Note: the PDK is modified. The flow below ran on ASAP7 with modified .lib files, in which the cells' delays, pin capacitances and power were randomly rescaled. The results are therefore not those of the original ASAP7. The other PDK files (.lef, .gds, wire RC) are unchanged.

===== src/rtl/clk_div_prog.sv =====
// Runtime-programmable integer clock divider.
// Produces a near-50% divided clock, a one-cycle period tick and an
// observable phase counter. A new divisor is held as pending and only
// takes effect at a period boundary, so the divided clock never glitches.
module clk_div_prog #(
  parameter int WIDTH       = 8,
  parameter int DEFAULT_DIV = 24
) (
  input  logic             clk,
  input  logic             rst,
  input  logic             en,
  input  logic [WIDTH-1:0] div_in,
  input  logic             div_load,
  output logic [WIDTH-1:0] count,
  output logic             g_clk,
  output logic             tick,
  output logic [WIDTH-1:0] div_active,
  output logic             pending,
  output logic             err
);

  localparam logic [WIDTH-1:0] DIV_RESET = WIDTH'(DEFAULT_DIV);
  localparam logic [WIDTH-1:0] DIV_MIN   = WIDTH'(32'd2);
  localparam logic [WIDTH-1:0] ONE       = WIDTH'(32'd1);
  localparam logic [WIDTH-1:0] ZERO      = WIDTH'(32'd0);

  // Length of the low phase for divisor n: floor(n/2).
  function automatic logic [WIDTH-1:0] low_len(input logic [WIDTH-1:0] n);
    low_len = n >> 1;
  endfunction

  // Registered state
  logic [WIDTH-1:0] count_r;
  logic             g_clk_r;
  logic             tick_r;
  logic [WIDTH-1:0] div_active_r;
  logic             pending_r;
  logic [WIDTH-1:0] pend_div_r;
  logic             err_r;

  // Next-state signals
  logic             wrap_s;
  logic             load_ok_s;
  logic             load_bad_s;
  logic [WIDTH-1:0] count_nx_s;
  logic [WIDTH-1:0] div_nx_s;
  logic             g_clk_nx_s;
  logic             pending_nx_s;
  logic [WIDTH-1:0] pend_div_nx_s;

  // Classify the current cycle: period wrap and divisor request validity.
  always_comb begin
    wrap_s     = en & (count_r == (div_active_r - ONE));
    load_ok_s  = div_load & (div_in >= DIV_MIN);
    load_bad_s = div_load & (div_in < DIV_MIN);
  end

  // Next phase count: hold when disabled, restart at the wrap, else advance.
  always_comb begin
    count_nx_s = count_r;
    if (!en) begin
      count_nx_s = count_r;
    end else if (wrap_s) begin
      count_nx_s = ZERO;
    end else begin
      count_nx_s = count_r + ONE;
    end
  end

  // Next active divisor: a pending value is swapped in only on a wrap.
  always_comb begin
    div_nx_s = div_active_r;
    if (wrap_s && pending_r) begin
      div_nx_s = pend_div_r;
    end else begin
      div_nx_s = div_active_r;
    end
  end

  // Divided clock is derived from the next count and next divisor so the
  // registered output always matches the count it is shown with.
  always_comb begin
    g_clk_nx_s = (count_nx_s >= low_len(div_nx_s));
  end

  // Pending divisor bookkeeping: a valid load always wins (last one wins,
  // and a load in the wrap cycle queues for the following boundary);
  // otherwise a wrap consumes the pending value.
  always_comb begin
    pending_nx_s  = pending_r;
    pend_div_nx_s = pend_div_r;
    if (load_ok_s) begin
      pending_nx_s  = 1'b1;
      pend_div_nx_s = div_in;
    end else if (wrap_s && pending_r) begin
      pending_nx_s  = 1'b0;
      pend_div_nx_s = pend_div_r;
    end else begin
      pending_nx_s  = pending_r;
      pend_div_nx_s = pend_div_r;
    end
  end

  // State registers with synchronous reset to the default divisor.
  always_ff @(posedge clk) begin
    if (rst) begin
      count_r      <= ZERO;
      g_clk_r      <= 1'b0;
      tick_r       <= 1'b0;
      div_active_r <= DIV_RESET;
      pending_r    <= 1'b0;
      pend_div_r   <= ZERO;
      err_r        <= 1'b0;
    end else begin
      count_r      <= count_nx_s;
      g_clk_r      <= g_clk_nx_s;
      tick_r       <= wrap_s;
      div_active_r <= div_nx_s;
      pending_r    <= pending_nx_s;
      pend_div_r   <= pend_div_nx_s;
      err_r        <= err_r | load_bad_s;
    end
  end

  assign count      = count_r;
  assign g_clk      = g_clk_r;
  assign tick       = tick_r;
  assign div_active = div_active_r;
  assign pending    = pending_r;
  assign err        = err_r;

endmodule

===== config.mk =====
export PLATFORM = asap7
export DESIGN_NAME = clk_div_prog
export DESIGN_NICKNAME = d
export VERILOG_FILES = /design/src/rtl/clk_div_prog.sv
export SDC_FILE = /design/constraint.sdc
export NUM_CORES = 1
export LEC_CHECK = 0
export ABC_AREA = 1
export ABC_CLOCK_PERIOD_IN_PS = 960
export BUFFER_PORTS_ARGS = -buffer_cell BUFx2_ASAP7_75t_R
export CORE_ASPECT_RATIO = 0.7
export CORE_MARGIN = 2
export CORE_UTILIZATION = 35
export CORNER = WC
export CTS_CLUSTER_SIZE = 24
export DETAILED_ROUTE_END_ITERATION = 10
export PLACE_DENSITY = 0.59
export SYNTH_ARGS = -nofsm -noshare
export SYNTH_HDL_FRONTEND = slang
export SYNTH_SLANG_ARGS = --single-unit
export WC_NLDM_LIB_FILES = /design/modified/asap7sc7p5t_AO_RVT_SS_nldm_211120.lib /design/modified/asap7sc7p5t_INVBUF_RVT_SS_nldm_220122.lib /design/modified/asap7sc7p5t_OA_RVT_SS_nldm_211120.lib /design/modified/asap7sc7p5t_SIMPLE_RVT_SS_nldm_211120.lib /design/modified/asap7sc7p5t_SEQ_RVT_SS_nldm_220123.lib

===== constraint.sdc =====
# times in ps, capacitances in fF
create_clock -name clk -period 960 [get_ports clk]
set_input_delay 144 -clock clk [delete_from_list [all_inputs] [get_ports clk]]
set_output_delay 144 -clock clk [all_outputs]
set_load 2 [all_outputs]

===== asap7_excerpts/config.mk =====
# Some lines of asap7/config.mk
# A value set with ?= is a default, which the design's own settings replace.
export DONT_USE_CELLS          = *x1p*_ASAP7* *xp*_ASAP7*
export DONT_USE_CELLS          += SDF* ICG*
export IO_PLACER_H             ?= M4
export IO_PLACER_V             ?= M5
export MIN_ROUTING_LAYER       ?= M2
export MIN_CLK_ROUTING_LAYER   ?= M4
export MAX_ROUTING_LAYER       ?= M7

===== asap7_excerpts/tech.lef =====
# Some lines of asap7/lef/asap7_tech_1x_201209.lef
LAYER M1
  TYPE ROUTING ;
  DIRECTION VERTICAL ;
  PITCH 0.036 ;
  WIDTH 0.018 ;
END M1
LAYER M2
  TYPE ROUTING ;
  DIRECTION HORIZONTAL ;
  WIDTH 0.018 ;
  PITCH 0.045 0.036 ;
END M2
LAYER M3
  TYPE ROUTING ;
  DIRECTION VERTICAL ;
  PITCH 0.036 ;
  WIDTH 0.018 ;
END M3
LAYER M4
  TYPE ROUTING ;
  DIRECTION HORIZONTAL ;
  PITCH 0.048 ;
  WIDTH 0.024 ;
END M4
LAYER M5
  TYPE ROUTING ;
  DIRECTION VERTICAL ;
  PITCH 0.048 ;
  WIDTH 0.024 ;
END M5
LAYER M6
  TYPE ROUTING ;
  DIRECTION HORIZONTAL ;
  PITCH 0.064 ;
  WIDTH 0.032 ;
END M6
LAYER M7
  TYPE ROUTING ;
  DIRECTION VERTICAL ;
  PITCH 0.064 ;
  WIDTH 0.032 ;
  TYPE ROUTING ;
  DIRECTION VERTICAL ;
END M7
# Some lines of asap7/lef/asap7sc7p5t_28_R_1x_220121a.lef
SITE asap7sc7p5t
  CLASS CORE ;
  SIZE 0.054 BY 0.270 ;
END asap7sc7p5t

===== asap7_excerpts/setRC.tcl =====
# Some lines of asap7/setRC.tcl
# kohm/um and fF/um, for estimates until the routed wires are extracted.
set_layer_rc -layer M2 -resistance 4.62311E-02 -capacitance 1.84542E-01
set_layer_rc -layer M3 -resistance 3.63251E-02 -capacitance 1.53955E-01
set_layer_rc -layer M4 -resistance 2.03083E-02 -capacitance 1.89434E-01
set_layer_rc -layer M5 -resistance 1.93005E-02 -capacitance 1.71593E-01
set_layer_rc -layer M6 -resistance 1.18619E-02 -capacitance 1.76146E-01
set_layer_rc -layer M7 -resistance 1.25311E-02 -capacitance 1.47030E-01
set_wire_rc -signal -resistance 3.23151E-02 -capacitance 1.73323E-01
set_wire_rc -clock -resistance 5.13971E-02 -capacitance 1.44549E-01

===== asap7_excerpts/modified/cells.lib =====
/* Modified .lib (not the original ASAP7 values) */
/* Excerpt of the modified library that the flow read. It holds, for a selection of cell families,
   the type with the most total area after synthesis of the first run. It also covers part of the
   worst setup path after synthesis of the first run. Some of that path's arcs have their delay
   table, with only the index points near the path's slews and loads. Of an arc's conditions, only
   those that set its delay on the path are kept. The other tables are samples, cut to their first
   index points. All files have the units and conditions of the first. Other cells, attributes and
   tables are omitted. */
/* /design/modified/asap7sc7p5t_AO_RVT_SS_nldm_211120.lib (modified) */
library (asap7sc7p5t_AO_RVT_SS_nldm_211120) {
  delay_model : table_lookup;
  capacitive_load_unit (1,ff);
  leakage_power_unit : "1pW";
  time_unit : "1ps";
  voltage_unit : "1V";
  input_threshold_pct_fall : 50;
  input_threshold_pct_rise : 50;
  nom_voltage : 0.63;
  output_threshold_pct_fall : 50;
  output_threshold_pct_rise : 50;
  slew_lower_threshold_pct_fall : 10;
  slew_lower_threshold_pct_rise : 10;
  slew_upper_threshold_pct_fall : 90;
  slew_upper_threshold_pct_rise : 90;
  lu_table_template (delay_template_7x7_x1) {
    variable_1 : input_net_transition;
    variable_2 : total_output_net_capacitance;
  }
  cell (AOI21x1_ASAP7_75t_R) {
    area : 0.11664;
    leakage_power () {
      value : 1157.61;
    }
    pin (Y) {
      direction : output;
      function : "(!A1 * !B) + (!A2 * !B)";
      timing () {
        related_pin : "A2";
        timing_sense : negative_unate;
        timing_type : combinational;
        cell_fall (delay_template_7x7_x1) {
          index_1 ("10, 20, 40");
          index_2 ("0.72, 1.44");
          values ( \
            "18.8376, 23.8221", \
            "22.796, 27.9507", \
            "28.8912, 34.9385" \
          );
        }
      }
    }
    pin (A1) {
      direction : input;
      capacitance : 0.998566;
      rise_capacitance : 0.990186;
      fall_capacitance : 0.998566;
    }
    pin (A2) {
      direction : input;
      capacitance : 0.858791;
      rise_capacitance : 0.858791;
      fall_capacitance : 0.85661;
    }
    pin (B) {
      direction : input;
      capacitance : 1.03436;
      rise_capacitance : 1.03436;
      fall_capacitance : 1.03231;
    }
  }
}
/* /design/modified/asap7sc7p5t_INVBUF_RVT_SS_nldm_220122.lib (modified) */
library (asap7sc7p5t_INVBUF_RVT_SS_nldm_211120) {
  lu_table_template (delay_template_7x7_x1) {
    variable_1 : input_net_transition;
    variable_2 : total_output_net_capacitance;
  }
  power_lut_template (power_template_7x7_x1) {
    variable_1 : input_transition_time;
    variable_2 : total_output_net_capacitance;
  }
  cell (BUFx2_ASAP7_75t_R) {
    area : 0.0729;
    leakage_power () {
      value : 2395.09;
    }
    pin (Y) {
      direction : output;
      function : "A";
    }
    pin (A) {
      direction : input;
      capacitance : 0.49637;
      rise_capacitance : 0.49637;
      fall_capacitance : 0.496248;
    }
  }
  cell (BUFx6f_ASAP7_75t_R) {
    area : 0.1458;
    pin (Y) {
      direction : output;
      function : "A";
      timing () {
        related_pin : "A";
        timing_sense : positive_unate;
        timing_type : combinational;
        cell_fall (delay_template_7x7_x1) {
          index_1 ("20, 40, 80");
          index_2 ("2.88, 5.76, 11.52, 23.04");
          values ( \
            "26.2155, 29.2952, 34.4327, 43.5283", \
            "32.4768, 35.5775, 40.6881, 49.7512", \
            "41.6968, 45.0307, 50.4462, 59.7184" \
          );
        }
      }
    }
    pin (A) {
      direction : input;
      capacitance : 1.09686;
      rise_capacitance : 1.09686;
      fall_capacitance : 1.09566;
    }
  }
  cell (INVx1_ASAP7_75t_R) {
    area : 0.04374;
    leakage_power () {
      value : 919.305;
    }
    pin (Y) {
      direction : output;
      function : "!A";
      timing () {
        related_pin : "A";
        timing_sense : negative_unate;
        timing_type : combinational;
        cell_rise (delay_template_7x7_x1) {
          index_1 ("40, 80");
          index_2 ("1.44, 2.88, 5.76");
          values ( \
            "23.6071, 32.4771, 48.7052", \
            "31.6813, 43.9331, 62.0739" \
          );
        }
      }
      internal_power () {
        related_pin : "A";
        rise_power (power_template_7x7_x1) {
          index_1 ("5, 10, 20");
          index_2 ("0.72, 1.44, 2.88");
          values ( \
            "0.0920433, 0.0934642, 0.0944743", \
            "0.0894121, 0.0914374, 0.0926281", \
            "0.0863972, 0.0877975, 0.0892896" \
          );
        }
      }
    }
    pin (A) {
      direction : input;
      capacitance : 0.729245;
      rise_capacitance : 0.729245;
      fall_capacitance : 0.728421;
    }
  }
}
/* /design/modified/asap7sc7p5t_OA_RVT_SS_nldm_211120.lib (modified) */
library (asap7sc7p5t_OA_RVT_SS_nldm_211120) {
  lu_table_template (delay_template_7x7_x1) {
    variable_1 : input_net_transition;
    variable_2 : total_output_net_capacitance;
  }
  cell (OAI21x1_ASAP7_75t_R) {
    area : 0.11664;
    leakage_power () {
      value : 2157.41;
    }
    pin (Y) {
      direction : output;
      function : "(!A1 * !A2) + (!B)";
      timing () {
        related_pin : "B";
        timing_sense : negative_unate;
        timing_type : combinational;
        when : "(!A1 * A2)";
        cell_rise (delay_template_7x7_x1) {
          index_1 ("20, 40");
          index_2 ("0.72, 1.44, 2.88");
          values ( \
            "17.3276, 21.25, 27.5996", \
            "22.8731, 28.3512, 36.8313" \
          );
        }
      }
    }
    pin (A1) {
      direction : input;
      capacitance : 1.05909;
      rise_capacitance : 1.05909;
      fall_capacitance : 1.04903;
    }
    pin (A2) {
      direction : input;
      capacitance : 0.900598;
      rise_capacitance : 0.900598;
      fall_capacitance : 0.898674;
    }
    pin (B) {
      direction : input;
      capacitance : 1.20259;
      rise_capacitance : 1.20164;
      fall_capacitance : 1.20259;
    }
  }
}
/* /design/modified/asap7sc7p5t_SIMPLE_RVT_SS_nldm_211120.lib (modified) */
library (asap7sc7p5t_SIMPLE_RVT_SS_nldm_211120) {
  lu_table_template (delay_template_7x7_x1) {
    variable_1 : input_net_transition;
    variable_2 : total_output_net_capacitance;
  }
  power_lut_template (power_template_7x7_x1) {
    variable_1 : input_transition_time;
    variable_2 : total_output_net_capacitance;
  }
  cell (AND2x2_ASAP7_75t_R) {
    area : 0.08748;
    leakage_power () {
      value : 2936;
    }
    pin (Y) {
      direction : output;
      function : "(A * B)";
      timing () {
        related_pin : "A";
        timing_sense : positive_unate;
        timing_type : combinational;
        cell_rise (delay_template_7x7_x1) {
          index_1 ("5, 10");
          index_2 ("1.44, 2.88, 5.76");
          values ( \
            "44.7639, 53.7396, 69.5484", \
            "47.0197, 55.9909, 71.8108" \
          );
        }
      }
    }
    pin (A) {
      direction : input;
      capacitance : 0.590695;
      rise_capacitance : 0.590695;
      fall_capacitance : 0.577043;
    }
    pin (B) {
      direction : input;
      capacitance : 0.647312;
      rise_capacitance : 0.646652;
      fall_capacitance : 0.647312;
    }
  }
  cell (NAND2x1_ASAP7_75t_R) {
    area : 0.08748;
    leakage_power () {
      value : 724.129;
    }
    pin (Y) {
      direction : output;
      function : "(!A) + (!B)";
    }
    pin (A) {
      direction : input;
      capacitance : 1.15612;
      rise_capacitance : 1.15612;
      fall_capacitance : 1.11552;
    }
    pin (B) {
      direction : input;
      capacitance : 1.15556;
      rise_capacitance : 1.15544;
      fall_capacitance : 1.15556;
    }
  }
  cell (NAND2x2_ASAP7_75t_R) {
    area : 0.1458;
    pin (Y) {
      direction : output;
      function : "(!A) + (!B)";
      timing () {
        related_pin : "B";
        timing_sense : negative_unate;
        timing_type : combinational;
        cell_rise (delay_template_7x7_x1) {
          index_1 ("80, 160");
          index_2 ("1.44, 2.88, 5.76");
          values ( \
            "45.3035, 57.6725, 77.1556", \
            "60.6757, 77.8926, 104.691" \
          );
        }
      }
    }
    pin (A) {
      direction : input;
      capacitance : 2.23902;
      rise_capacitance : 2.23902;
      fall_capacitance : 2.16291;
    }
    pin (B) {
      direction : input;
      capacitance : 2.38869;
      rise_capacitance : 2.38869;
      fall_capacitance : 2.3858;
    }
  }
  cell (NOR2x1_ASAP7_75t_R) {
    area : 0.08748;
    pin (Y) {
      direction : output;
      function : "(!A * !B)";
      timing () {
        related_pin : "B";
        timing_sense : negative_unate;
        timing_type : combinational;
        cell_rise (delay_template_7x7_x1) {
          index_1 ("10, 20, 40");
          index_2 ("0.72, 1.44");
          values ( \
            "14.9801, 20.271", \
            "18.3303, 23.5843", \
            "22.7475, 29.8167" \
          );
        }
      }
    }
    pin (A) {
      direction : input;
      capacitance : 1.20346;
      rise_capacitance : 1.16876;
      fall_capacitance : 1.20346;
    }
    pin (B) {
      direction : input;
      capacitance : 1.22324;
      rise_capacitance : 1.22324;
      fall_capacitance : 1.22103;
    }
  }
  cell (NOR3x1_ASAP7_75t_R) {
    area : 0.16038;
    leakage_power () {
      value : 2206.44;
    }
    pin (Y) {
      direction : output;
      function : "(!A * !B * !C)";
      internal_power () {
        related_pin : "C";
        rise_power (power_template_7x7_x1) {
          index_1 ("5, 10, 20");
          index_2 ("0.72, 1.44");
          values ( \
            "0.311268, 0.31136", \
            "0.310448, 0.311153", \
            "0.308952, 0.309821" \
          );
        }
      }
    }
    pin (A) {
      direction : input;
      capacitance : 1.58291;
      rise_capacitance : 1.58291;
      fall_capacitance : 1.5769;
    }
    pin (B) {
      direction : input;
      capacitance : 1.5344;
      rise_capacitance : 1.4884;
      fall_capacitance : 1.5344;
    }
    pin (C) {
      direction : input;
      capacitance : 1.47665;
      rise_capacitance : 1.42163;
      fall_capacitance : 1.47665;
    }
  }
  cell (OR3x1_ASAP7_75t_R) {
    area : 0.08748;
    leakage_power () {
      value : 1610.33;
    }
    pin (Y) {
      direction : output;
      function : "(A) + (B) + (C)";
      timing () {
        related_pin : "A";
        timing_sense : positive_unate;
        timing_type : combinational;
        cell_fall (delay_template_7x7_x1) {
          index_1 ("20, 40, 80");
          index_2 ("0.72, 1.44, 2.88, 5.76");
          values ( \
            "61.3819, 69.2274, 82.0362, 104.063", \
            "69.254, 77.0508, 89.8671, 111.888", \
            "82.626, 91.0801, 104.187, 126.446" \
          );
        }
      }
    }
    pin (A) {
      direction : input;
      capacitance : 0.604097;
      rise_capacitance : 0.604097;
      fall_capacitance : 0.603283;
    }
    pin (B) {
      direction : input;
      capacitance : 0.561993;
      rise_capacitance : 0.55474;
      fall_capacitance : 0.561993;
    }
    pin (C) {
      direction : input;
      capacitance : 0.562566;
      rise_capacitance : 0.552739;
      fall_capacitance : 0.562566;
    }
  }
  cell (XOR2x2_ASAP7_75t_R) {
    area : 0.16038;
    leakage_power () {
      value : 2040.75;
    }
    pin (Y) {
      direction : output;
      function : "(A * !B) + (!A * B)";
      timing () {
        related_pin : "A";
        timing_sense : negative_unate;
        timing_type : combinational;
        when : "B";
        cell_rise (delay_template_7x7_x1) {
          index_1 ("40, 80, 160");
          index_2 ("1.44, 2.88");
          values ( \
            "72.1388, 79.5024", \
            "83.1369, 90.4952", \
            "98.48, 105.848" \
          );
        }
      }
    }
    pin (A) {
      direction : input;
      capacitance : 0.999761;
      rise_capacitance : 0.924538;
      fall_capacitance : 0.999761;
    }
    pin (B) {
      direction : input;
      capacitance : 1.06336;
      rise_capacitance : 1.06336;
      fall_capacitance : 1.05392;
    }
  }
}
/* /design/modified/asap7sc7p5t_SEQ_RVT_SS_nldm_220123.lib (modified) */
library (asap7sc7p5t_SEQ_RVT_SS_nldm_220123) {
  lu_table_template (delay_template_7x7) {
    variable_1 : input_net_transition;
    variable_2 : total_output_net_capacitance;
  }
  power_lut_template (passive_power_template_7x1) {
    variable_1 : input_transition_time;
  }
  cell (DFFHQNx1_ASAP7_75t_R) {
    area : 0.2916;
    leakage_power () {
      value : 3588.99;
    }
    pin (QN) {
      direction : output;
      function : "IQN";
      timing () {
        related_pin : "CLK";
        timing_sense : non_unate;
        timing_type : rising_edge;
        cell_fall (delay_template_7x7) {
          index_1 ("5, 10");
          index_2 ("2.88, 5.76");
          values ( \
            "134.591, 162.96", \
            "137.305, 165.682" \
          );
        }
      }
    }
    pin (CLK) {
      direction : input;
      capacitance : 0.455571;
      rise_capacitance : 0.455498;
      fall_capacitance : 0.455571;
      internal_power () {
        when : "(!D * !QN)";
        fall_power (passive_power_template_7x1) {
          index_1 ("5, 10, 20");
          values ( \
            "0.559614, 0.557007, 0.551926" \
          );
        }
      }
    }
    pin (D) {
      direction : input;
      capacitance : 0.535221;
      rise_capacitance : 0.535221;
      fall_capacitance : 0.52903;
    }
    ff (IQN,IQNN) {
      clocked_on : "CLK";
      next_state : "!D";
    }
  }
}

# results with the modified .lib
# [Cells and area after synthesis of the first run, for the excerpt's cell types]
[synth_cell_usage] lib_cell="DFFHQNx1" count=28 area_um2=8.165
[synth_cell_usage] lib_cell="NOR3x1" count=23 area_um2=3.689
[synth_cell_usage] lib_cell="NOR2x1" count=32 area_um2=2.799
[synth_cell_usage] lib_cell="INVx1" count=41 area_um2=1.793
[synth_cell_usage] lib_cell="XOR2x2" count=11 area_um2=1.764
[synth_cell_usage] lib_cell="OAI21x1" count=14 area_um2=1.633
[synth_cell_usage] lib_cell="AOI21x1" count=13 area_um2=1.516
[synth_cell_usage] lib_cell="NAND2x1" count=11 area_um2=0.962
[synth_cell_usage] lib_cell="BUFx2" count=11 area_um2=0.802
[synth_cell_usage] lib_cell="AND2x2" count=8 area_um2=0.700
[synth_cell_usage] lib_cell="NAND2x2" count=4 area_um2=0.583
[synth_cell_usage] lib_cell="BUFx6f" count=3 area_um2=0.437
[synth_cell_usage] lib_cell="OR3x1" count=5 area_um2=0.437
[synth_cell_usage] lib_cell="types not in the excerpt (15)" count=45 area_um2=4.797
[synth_cell_usage] lib_cell="all cells" count=249 area_um2=30.079

# [Cell delays on the worst setup path before layout of the first run]
# No wires, ideal clock.
[synth_launch] path_kind="register to register" launch_clk_at_ps=0.0
[synth_path_arcs] lib_cell="DFFHQNx1" arc="CLK -> QN" edges="rise -> fall" input_transition_ps=0.0 fanout=4 load_cap_fF=5.38 arc_delay_ps=156.5
[synth_path_arcs] lib_cell="NAND2x2" arc="B -> Y" edges="fall -> rise" input_transition_ps=116.4 fanout=4 load_cap_fF=5.06 arc_delay_ps=84.2
[synth_path_arcs] lib_cell="NOR3x1" arc="C -> Y" edges="rise -> fall" input_transition_ps=99.2 fanout=2 load_cap_fF=2.05 arc_delay_ps=59.8
[synth_path_arcs] lib_cell="XOR2x2" arc="A -> Y" edges="fall -> rise" input_transition_ps=59.3 fanout=1 load_cap_fF=1.66 arc_delay_ps=78.6
[synth_path_arcs] lib_cell="XOR2x1" arc="A -> Y" edges="rise -> rise" input_transition_ps=29.2 fanout=1 load_cap_fF=1.17 arc_delay_ps=44.4
[synth_path_arcs] lib_cell="NOR2x1" arc="A -> Y" edges="rise -> fall" input_transition_ps=46.8 fanout=2 load_cap_fF=2.89 arc_delay_ps=42.5
[synth_path_arcs] lib_cell="INVx1" arc="A -> Y" edges="fall -> rise" input_transition_ps=47.8 fanout=1 load_cap_fF=2.25 arc_delay_ps=30.5
[synth_path_arcs] lib_cell="NOR2x2" arc="A -> Y" edges="rise -> fall" input_transition_ps=38.3 fanout=4 load_cap_fF=4.94 arc_delay_ps=36.7
[synth_path_arcs] lib_cell="BUFx6f" arc="A -> Y" edges="fall -> fall" input_transition_ps=40.6 fanout=10 load_cap_fF=9.41 arc_delay_ps=39.0
[synth_path_arcs] lib_cell="OR3x1" arc="A -> Y" edges="fall -> fall" input_transition_ps=21.4 fanout=3 load_cap_fF=3.03 arc_delay_ps=83.7
[synth_path_arcs] lib_cell="OR3x1" arc="A -> Y" edges="fall -> fall" input_transition_ps=58.8 fanout=1 load_cap_fF=1.20 arc_delay_ps=81.0
[synth_path_arcs] lib_cell="OAI21x1" arc="B -> Y" edges="fall -> rise" input_transition_ps=35.0 fanout=1 load_cap_fF=0.86 arc_delay_ps=22.5
[synth_path_arcs] lib_cell="AOI21x1" arc="A2 -> Y" edges="rise -> fall" input_transition_ps=39.2 fanout=1 load_cap_fF=1.22 arc_delay_ps=32.8
[synth_path_arcs] lib_cell="NOR2x1" arc="B -> Y" edges="fall -> rise" input_transition_ps=37.0 fanout=1 load_cap_fF=0.54 arc_delay_ps=20.3
[synth_capture] arrival_ps=812.4 required_time_ps=915.4 slack_ps=103.0

# results with the modified .lib
==> impl_results.md, run 1 <==
- Status: finished, final reports clean
- VDD IR-drop max: 0.000699 V
- Most frequent cells in the layout: 41 x INVx1, 32 x NOR2x1, 32 x BUFx2
- Slowest cell delay on critical path: approximately 170 ps
- Placed cells: approximately 330
- Post-synthesis sequential area ratio: 27.1%
- DRC violations left: 0
- Fin nets: between 200 and 300
- Gr usage total: between 3 and 4%
- Period utilization: between 90 and 100%
- M4 Track Usage GR: ~1.8%
- Synth warn: 1
- Inserted Diodes: 0
- Simple-Gate Fraction of Synth Area: about 34%
- #FFs+latches synth: 28
- Largest net degree at the start of global routing: 17
- Clock-pin slew on the worst setup and hold paths: 39 ps
- Arrival time worst endpoint: 953 ps
- Crit-path max FO: 8
- WP buf/inv: 2
- Min-Delay Path Class: input pin to flip-flop
- Initial core utilization: between 30% and 40%
- Total Wirelength: between 500 and 600 um
- Global-route wire length before repair: approximately 910 um
- CTS tree: done
- # Max-Cap Violations: 0
- Storage element area: between 8 and 9 um2
- Fin. Hold Viols: 0
- Clock Skew: 4.45 ps
- Via density: slightly below 6
- Die width: around 15 um
- Area Growth Syn to Fin: 11.4%
- XOR/XNOR share of the synthesized area: approximately 7.5%
- Final setup fails: 0
- DIE AREA: ~180 um2
- Final std cells w/o fill: 331
- I/O pin count: 32
- Setup TNS: 0 ps
- Post-Syn Area: roughly 30 um2
- Actual transition at the worst max-transition pin: slightly below 200 ps
- Level count of the clock H-tree: 1
- Fill cells: 440
- Placement Setup Slack: 57.4 ps
- GRT M2 Usage: between 10% and 20%
- Die Height: 11.8 um
- Core Box Area: 83.3 um2
- Lkg Pwr: between 500 and 600 nW
- Worst path required time: a little over 1000 ps
- Placement row count: 28
- Most frequent CP cell: NOR2x1
- Clock Latency Late Sink: a little over 70 ps
- Area of the multi-input gates: between 15 and 20 um2
- Achievable clock frequency: about 1.1 GHz
- Main combinational cell family by area after synthesis: simple AND/OR/NAND/NOR gates
- Commonest non-fill, non-tap cell in the layout: INVx1
- Post CTS Setup Buffer Count: 0
- Count of different cell masters after synthesis: 28
- Post-synthesis compound-gate area fraction: about a fifth
- Max-slew violations: 0
- Synthesized area per cell: about 0.12 um2
- Total clock sinks: 28
- Worst setup margin: ~53 ps
- Vias: roughly 2000
- Adder-cell share of the synthesized area: 0%
- Pwr dens: around 1700 nW/um2
- GR Util M3: a little over 6%
- Clock root cell: BUFx4
- Mapped Cells: around 250
- Total grt overflow: 0
- Startpoint types: flip-flop
- Min Clock Period, post-route: ~910 ps
- Drt wl/cell: between 1.5 and 2 um
- CP top delay family: simple AND/OR/NAND/NOR gates
- Crit end category: flip-flop
- Hold buffers post-CTS: 0
- Initial DRC Count: 50
- Num CTS Buffers: 3
- CP Cell Sequence: NAND2x2 > NOR3x1 > XOR2x2 > XOR2x1 > NOR2x1 > INVx1 > NOR2x2 > BUFx3 > AOI21x1 > NOR3x1 > NOR2x1 > NOR2x1 > OAI21x1 > AOI21x1 > NOR2x1
- GPL Wtd Cong: 0.570
- Buffer depth of the longest clock path: 2
- Global route hottest layer: M2
- Vias in the first global route: about 1900
- TritonRoute pass-1 iters: 3
- Crit-path slowest cell: DFFHQNx1
- RSZ-0062 raised after global routing: no
- Slew headroom: 38.8%
- Final HPWL DP: around 500 um
- Share of cells above drive strength 1: around a third
- Port bufs: 31
- Final ANT Viol Nets: 0
- Syn Nets: ~260
- Setup CP Type: flip-flop to flip-flop
- Cts repair resizes: 0
- Power, Total: 0.0566 mW
[routing by layer]
| layer | wire length [um] | up-vias | share of wire (%) |
|---|---|---|---|
| M7 | 0 | - | 0 |
| M6 | 0 | 0 | 0 |
| M2 | 295 | 1050 | 52 |
| M4 | 45 | 13 | 7.9 |
| M1 | - | 829 | - |
| M5 | 9 | 0 | 1.6 |
| M3 | 215 | 68 | 38 |
[cell families after synthesis]
logic type | Yosys count
AOI/OAI and AO/OA | 51
xor gates and xnor gates | 14
buffers and inverters | 64
DFF | 28
and+or+nand+nor | 92
[flip-flops by register name, summed over array words and instances, names as in the netlist]
register / flops
count: 8
div_active: 8
pend_div_r: 8
err: 1
g_clk: 1
pending: 1
tick: 1
[power by group]
group / internal, mW / switching (mW) / total, mW
Clock: 0.00561 / 0.00789 / 0.0135
Sequential: 0.0346 / 0.00123 / 0.0359
Combinational: 0.00281 / 0.00394 / 0.00716
[worst paths after layout]
kind                              start                    endpoint  slack (ps)  cells after the start
min                           div_in[0]  pend_div_r[0]$_SDFFE_PP0P_         120                      2
max reg2reg    div_active[2]$_SDFF_PP0_            g_clk$_SDFF_PP0_          53                     15
max            div_active[2]$_SDFF_PP0_            g_clk$_SDFF_PP0_          53                     15
min reg2reg  pend_div_r[0]$_SDFFE_PP0P_  div_active[0]$_SDFFE_PP0P_         139                      1
[cell usage after synthesis (all sizes together)]
cell    instances  area, um2
NAND2          15       1.55
AO21            9      0.787
NAND3           1      0.160
OA211           7      0.816
OAI22           1      0.146
AND3            4      0.350
INV            48       2.23
XOR2           12       1.94
BUF            16       1.47
DFFHQN         28       8.16
AND4            1      0.102
OR3             5      0.437
OR5             1      0.117
AND2            8      0.700
AOI21          13       1.52
NOR3           24       3.98
OAI21          14       1.63
NOR2           33       2.95
XNOR2           2      0.321
OA21            7      0.714
[stage by stage]
| stage | util [%] | cell area, um2 | hold slack [ps] |
|---|---|---|---|
| finish | 40.2 | 33.5 | 120 |
| global route | 40.2 | 33.5 | 116 |
| CTS | 40.2 | 33.5 | 118 |
| detailed placement | 39.8 | 33.1 | 144 |
| global placement | 39.8 | 33.1 | 147 |
| floorplan | - | 30.1 | 129 |
[area by class of cell]
class                   count  share of cell area (%)
clock buffers               4                    1.13
inverters                  48                    6.66
multi-input cells         157                    54.4
flip-flops and latches     28                    24.4
well taps                  56                    4.87
repair buffers             38                    8.57
Note: power is estimated with default switching activity, not from simulation.
==> inputs of run 2 (changes only) <==
- CELL_PAD_IN_SITES_DETAIL_PLACEMENT: unset -> 1
- CELL_PAD_IN_SITES_GLOBAL_PLACEMENT: unset -> 2
- PLACE_DENSITY: 0.59 -> 0.78
# results with the modified .lib
==> impl_results.md, run 2 (synthesized netlist as in run 1, its figures left out) <==
- Status: finished, final reports clean (unchanged)
- Placement row count: 28 (unchanged)
- Final setup fails: 0 (unchanged)
- WP buf/inv: 2 (unchanged)
- RSZ-0062 raised after global routing: no (unchanged)
- Most frequent cells in the layout: 41 x INVx1, 32 x NOR2x1, 32 x BUFx2 (unchanged)
- Share of cells above drive strength 1: 32.8% (was 33.1%)
- Startpoint types: flip-flop (unchanged)
- Worst path required time: 1006 ps (was 1005 ps)
- Commonest non-fill, non-tap cell in the layout: INVx1 (unchanged)
- Min Clock Period, post-route: 911 ps (was 907 ps)
- Placed cell area: 33.0 um2 (was 33.1 um2)
- Total Wirelength: 608 um (was 567 um)
- Lkg Pwr: 499 nW (was 502 nW)
- Num CTS Buffers: 3 (unchanged)
- Die width: 15.1 um (unchanged)
- Hold buffers post-CTS: 0 (unchanged)
- Total clock sinks: 28 (unchanged)
- CP Cell Sequence: NAND2x2 > NOR3x1 > XOR2x2 > XOR2x1 > NOR2x1 > INVx1 > NOR2x2 > BUFx3 > AOI21x1 > NOR3x1 > NOR2x1 > NOR2x1 > OAI21x1 > AOI21x1 > NOR2x1 (unchanged)
- Vias in the first global route: 1979 (was 1862)
- Worst R2R Start: div_active[2]$_SDFF_PP0_ (unchanged)
- End of the worst hold path: pend_div_r[0]$_SDFFE_PP0P_ (unchanged)
- Clock Latency Late Sink: 72 ps (was 71 ps)
- Core Box Area: 83.3 um2 (unchanged)
- DIE AREA: 177 um2 (unchanged)
- Buffer depth of the longest clock path: 2 (unchanged)
- Actual transition at the worst max-transition pin: 198 ps (was 196 ps)
- Final ANT Viol Nets: 0 (unchanged)
- Max-slew violations: 0 (unchanged)
- Final HPWL DP: 518 um (was 489 um)
- Period utilization: 94.9% (was 94.5%)
- Pwr dens: 1700 nW/um2 (was 1690 nW/um2)
- Hold_sp: div_in[0] (unchanged)
- R2R setup slack: 49 ps (was 53 ps)
- DRC violations left: 0 (unchanged)
- Fin nets: 287 (was 288)
- Post-route design area: 33.4 um2 (was 33.5 um2)
- Min-Delay Path Class: input pin to flip-flop (unchanged)
- Arrival time worst endpoint: 957 ps (was 953 ps)
- Hold Crit Depth: 2 (unchanged)
- VDD IR-drop max: 0.000634 V (was 0.000699 V)
- Fill cells: 526 (was 440)
- Port bufs: 31 (unchanged)
- CP top delay family: simple AND/OR/NAND/NOR gates (unchanged)
- I/O pin count: 32 (unchanged)
- Fin. Hold Viols: 0 (unchanged)
- Drt wl/cell: 1.84 um (was 1.71 um)
- Largest net degree at the start of global routing: 17 (unchanged)
- # Max-Cap Violations: 0 (unchanged)
- Level count of the clock H-tree: 1 (unchanged)
- Most frequent CP cell: NOR2x1 (unchanged)
- Setup CP Type: flip-flop to flip-flop (unchanged)
- CP Depth: 15 (unchanged)
- Achievable clock frequency: 1.10 GHz (about the same)
- Initial core utilization: 36.1% (unchanged)
- Cts repair resizes: 0 (unchanged)
- Total grt overflow: 0 (unchanged)
- Slew headroom: 38.2% (was 38.8%)
- Post CTS Setup Buffer Count: 0 (unchanged)
- Via density: 5.96 (was 5.92)
- Inserted Diodes: 0 (unchanged)
- R2r worst-path depth: 15 (unchanged)
- Die Height: 11.8 um (unchanged)
- Clock Skew: 4.78 ps (was 4.45 ps)
- Slowest cell delay on critical path: 172 ps (was 171 ps)
- Initial DRC Count: 28 (was 50)
- Reg-to-reg critical path endpoint: g_clk$_SDFF_PP0_ (unchanged)
- Clock-pin slew on the worst setup and hold paths: 40 ps (was 39 ps)
- Vias: 1967 (was 1960)
- Global-route wire length before repair: 1010 um (was 913 um)
- Crit-path max FO: 9 (was 8)
- GPL Wtd Cong: 0.551 (was 0.570)
- TritonRoute pass-1 iters: 4 (was 3)
- Clock root cell: BUFx4 (unchanged)
- Area Growth Syn to Fin: 11.1% (was 11.4%)
- Gr usage total: 4.35% (was 3.93%)
- Setup TNS: 0 ps (unchanged)
- Crit-path slowest cell: DFFHQNx1 (unchanged)
- Crit end category: flip-flop (unchanged)
- CTS tree: done (unchanged)
[run 2: cell count changes in the layout (fill, tap and decap cells not counted), sizes merged]
cell / change
BUF: -1
[run 2: cell type report]
class                           instances  area [um2]  area share (%)
Clock buffer                            4       0.379            1.13
Inverter                               48        2.23            6.68
Multi-Input combinational cell        157        18.2            54.5
Sequential cell                        28        8.18            24.5
Tap cell                               56        1.63            4.89
Timing Repair Buffer                   37        2.78            8.33
[run 2: routing by layer]
layer | share of wire (%) | wire length (um) | track usage, %
M2 | 50 | 303 | 10.9
M3 | 41 | 250 | 7.66
M4 | 6.4 | 39 | 1.59
M5 | 2.5 | 15 | 0.972
M6 | 0 | 0 | 0
M7 | 0 | 0 | 0
[run 2: worst max-delay path by stage]
| stage | start | endpoint | slack [ps] |
|---|---|---|---|
| detailed placement | div_active[2]$_SDFF_PP0_ | g_clk$_SDFF_PP0_ | 49 |
| global route | div_active[2]$_SDFF_PP0_ | g_clk$_SDFF_PP0_ | 16 |
| CTS | div_active[2]$_SDFF_PP0_ | g_clk$_SDFF_PP0_ | 44 |
| finish | div_active[2]$_SDFF_PP0_ | g_clk$_SDFF_PP0_ | 49 |
| floorplan | div_active[3]$_SDFF_PP1_ | g_clk$_SDFF_PP0_ | 103 |
| global placement | div_active[2]$_SDFF_PP0_ | g_clk$_SDFF_PP0_ | 66 |
[run 2: stage by stage]
stage	utilization (%)	instances	setup WS [ps]	power, mW	hold WS (ps)
final	40.1	330	48.6	0.0567	120
after global routing	40.1	330	15.7	0.0584	116
after CTS	40.1	330	44.1	0.0571	118
after detailed placement	39.7	326	49.1	0.0446	133
after global placement	39.7	326	65.8	0.0446	134
after floorplan	-	249	103	0.0432	129
[run 2: power by group]
| group | internal [mW] | switching [mW] |
|---|---|---|
| Combinational | 0.00281 | 0.00398 |
| Sequential | 0.0346 | 0.00122 |
| Clock | 0.00561 | 0.00791 |
| Total | 0.0430 | 0.0131 |
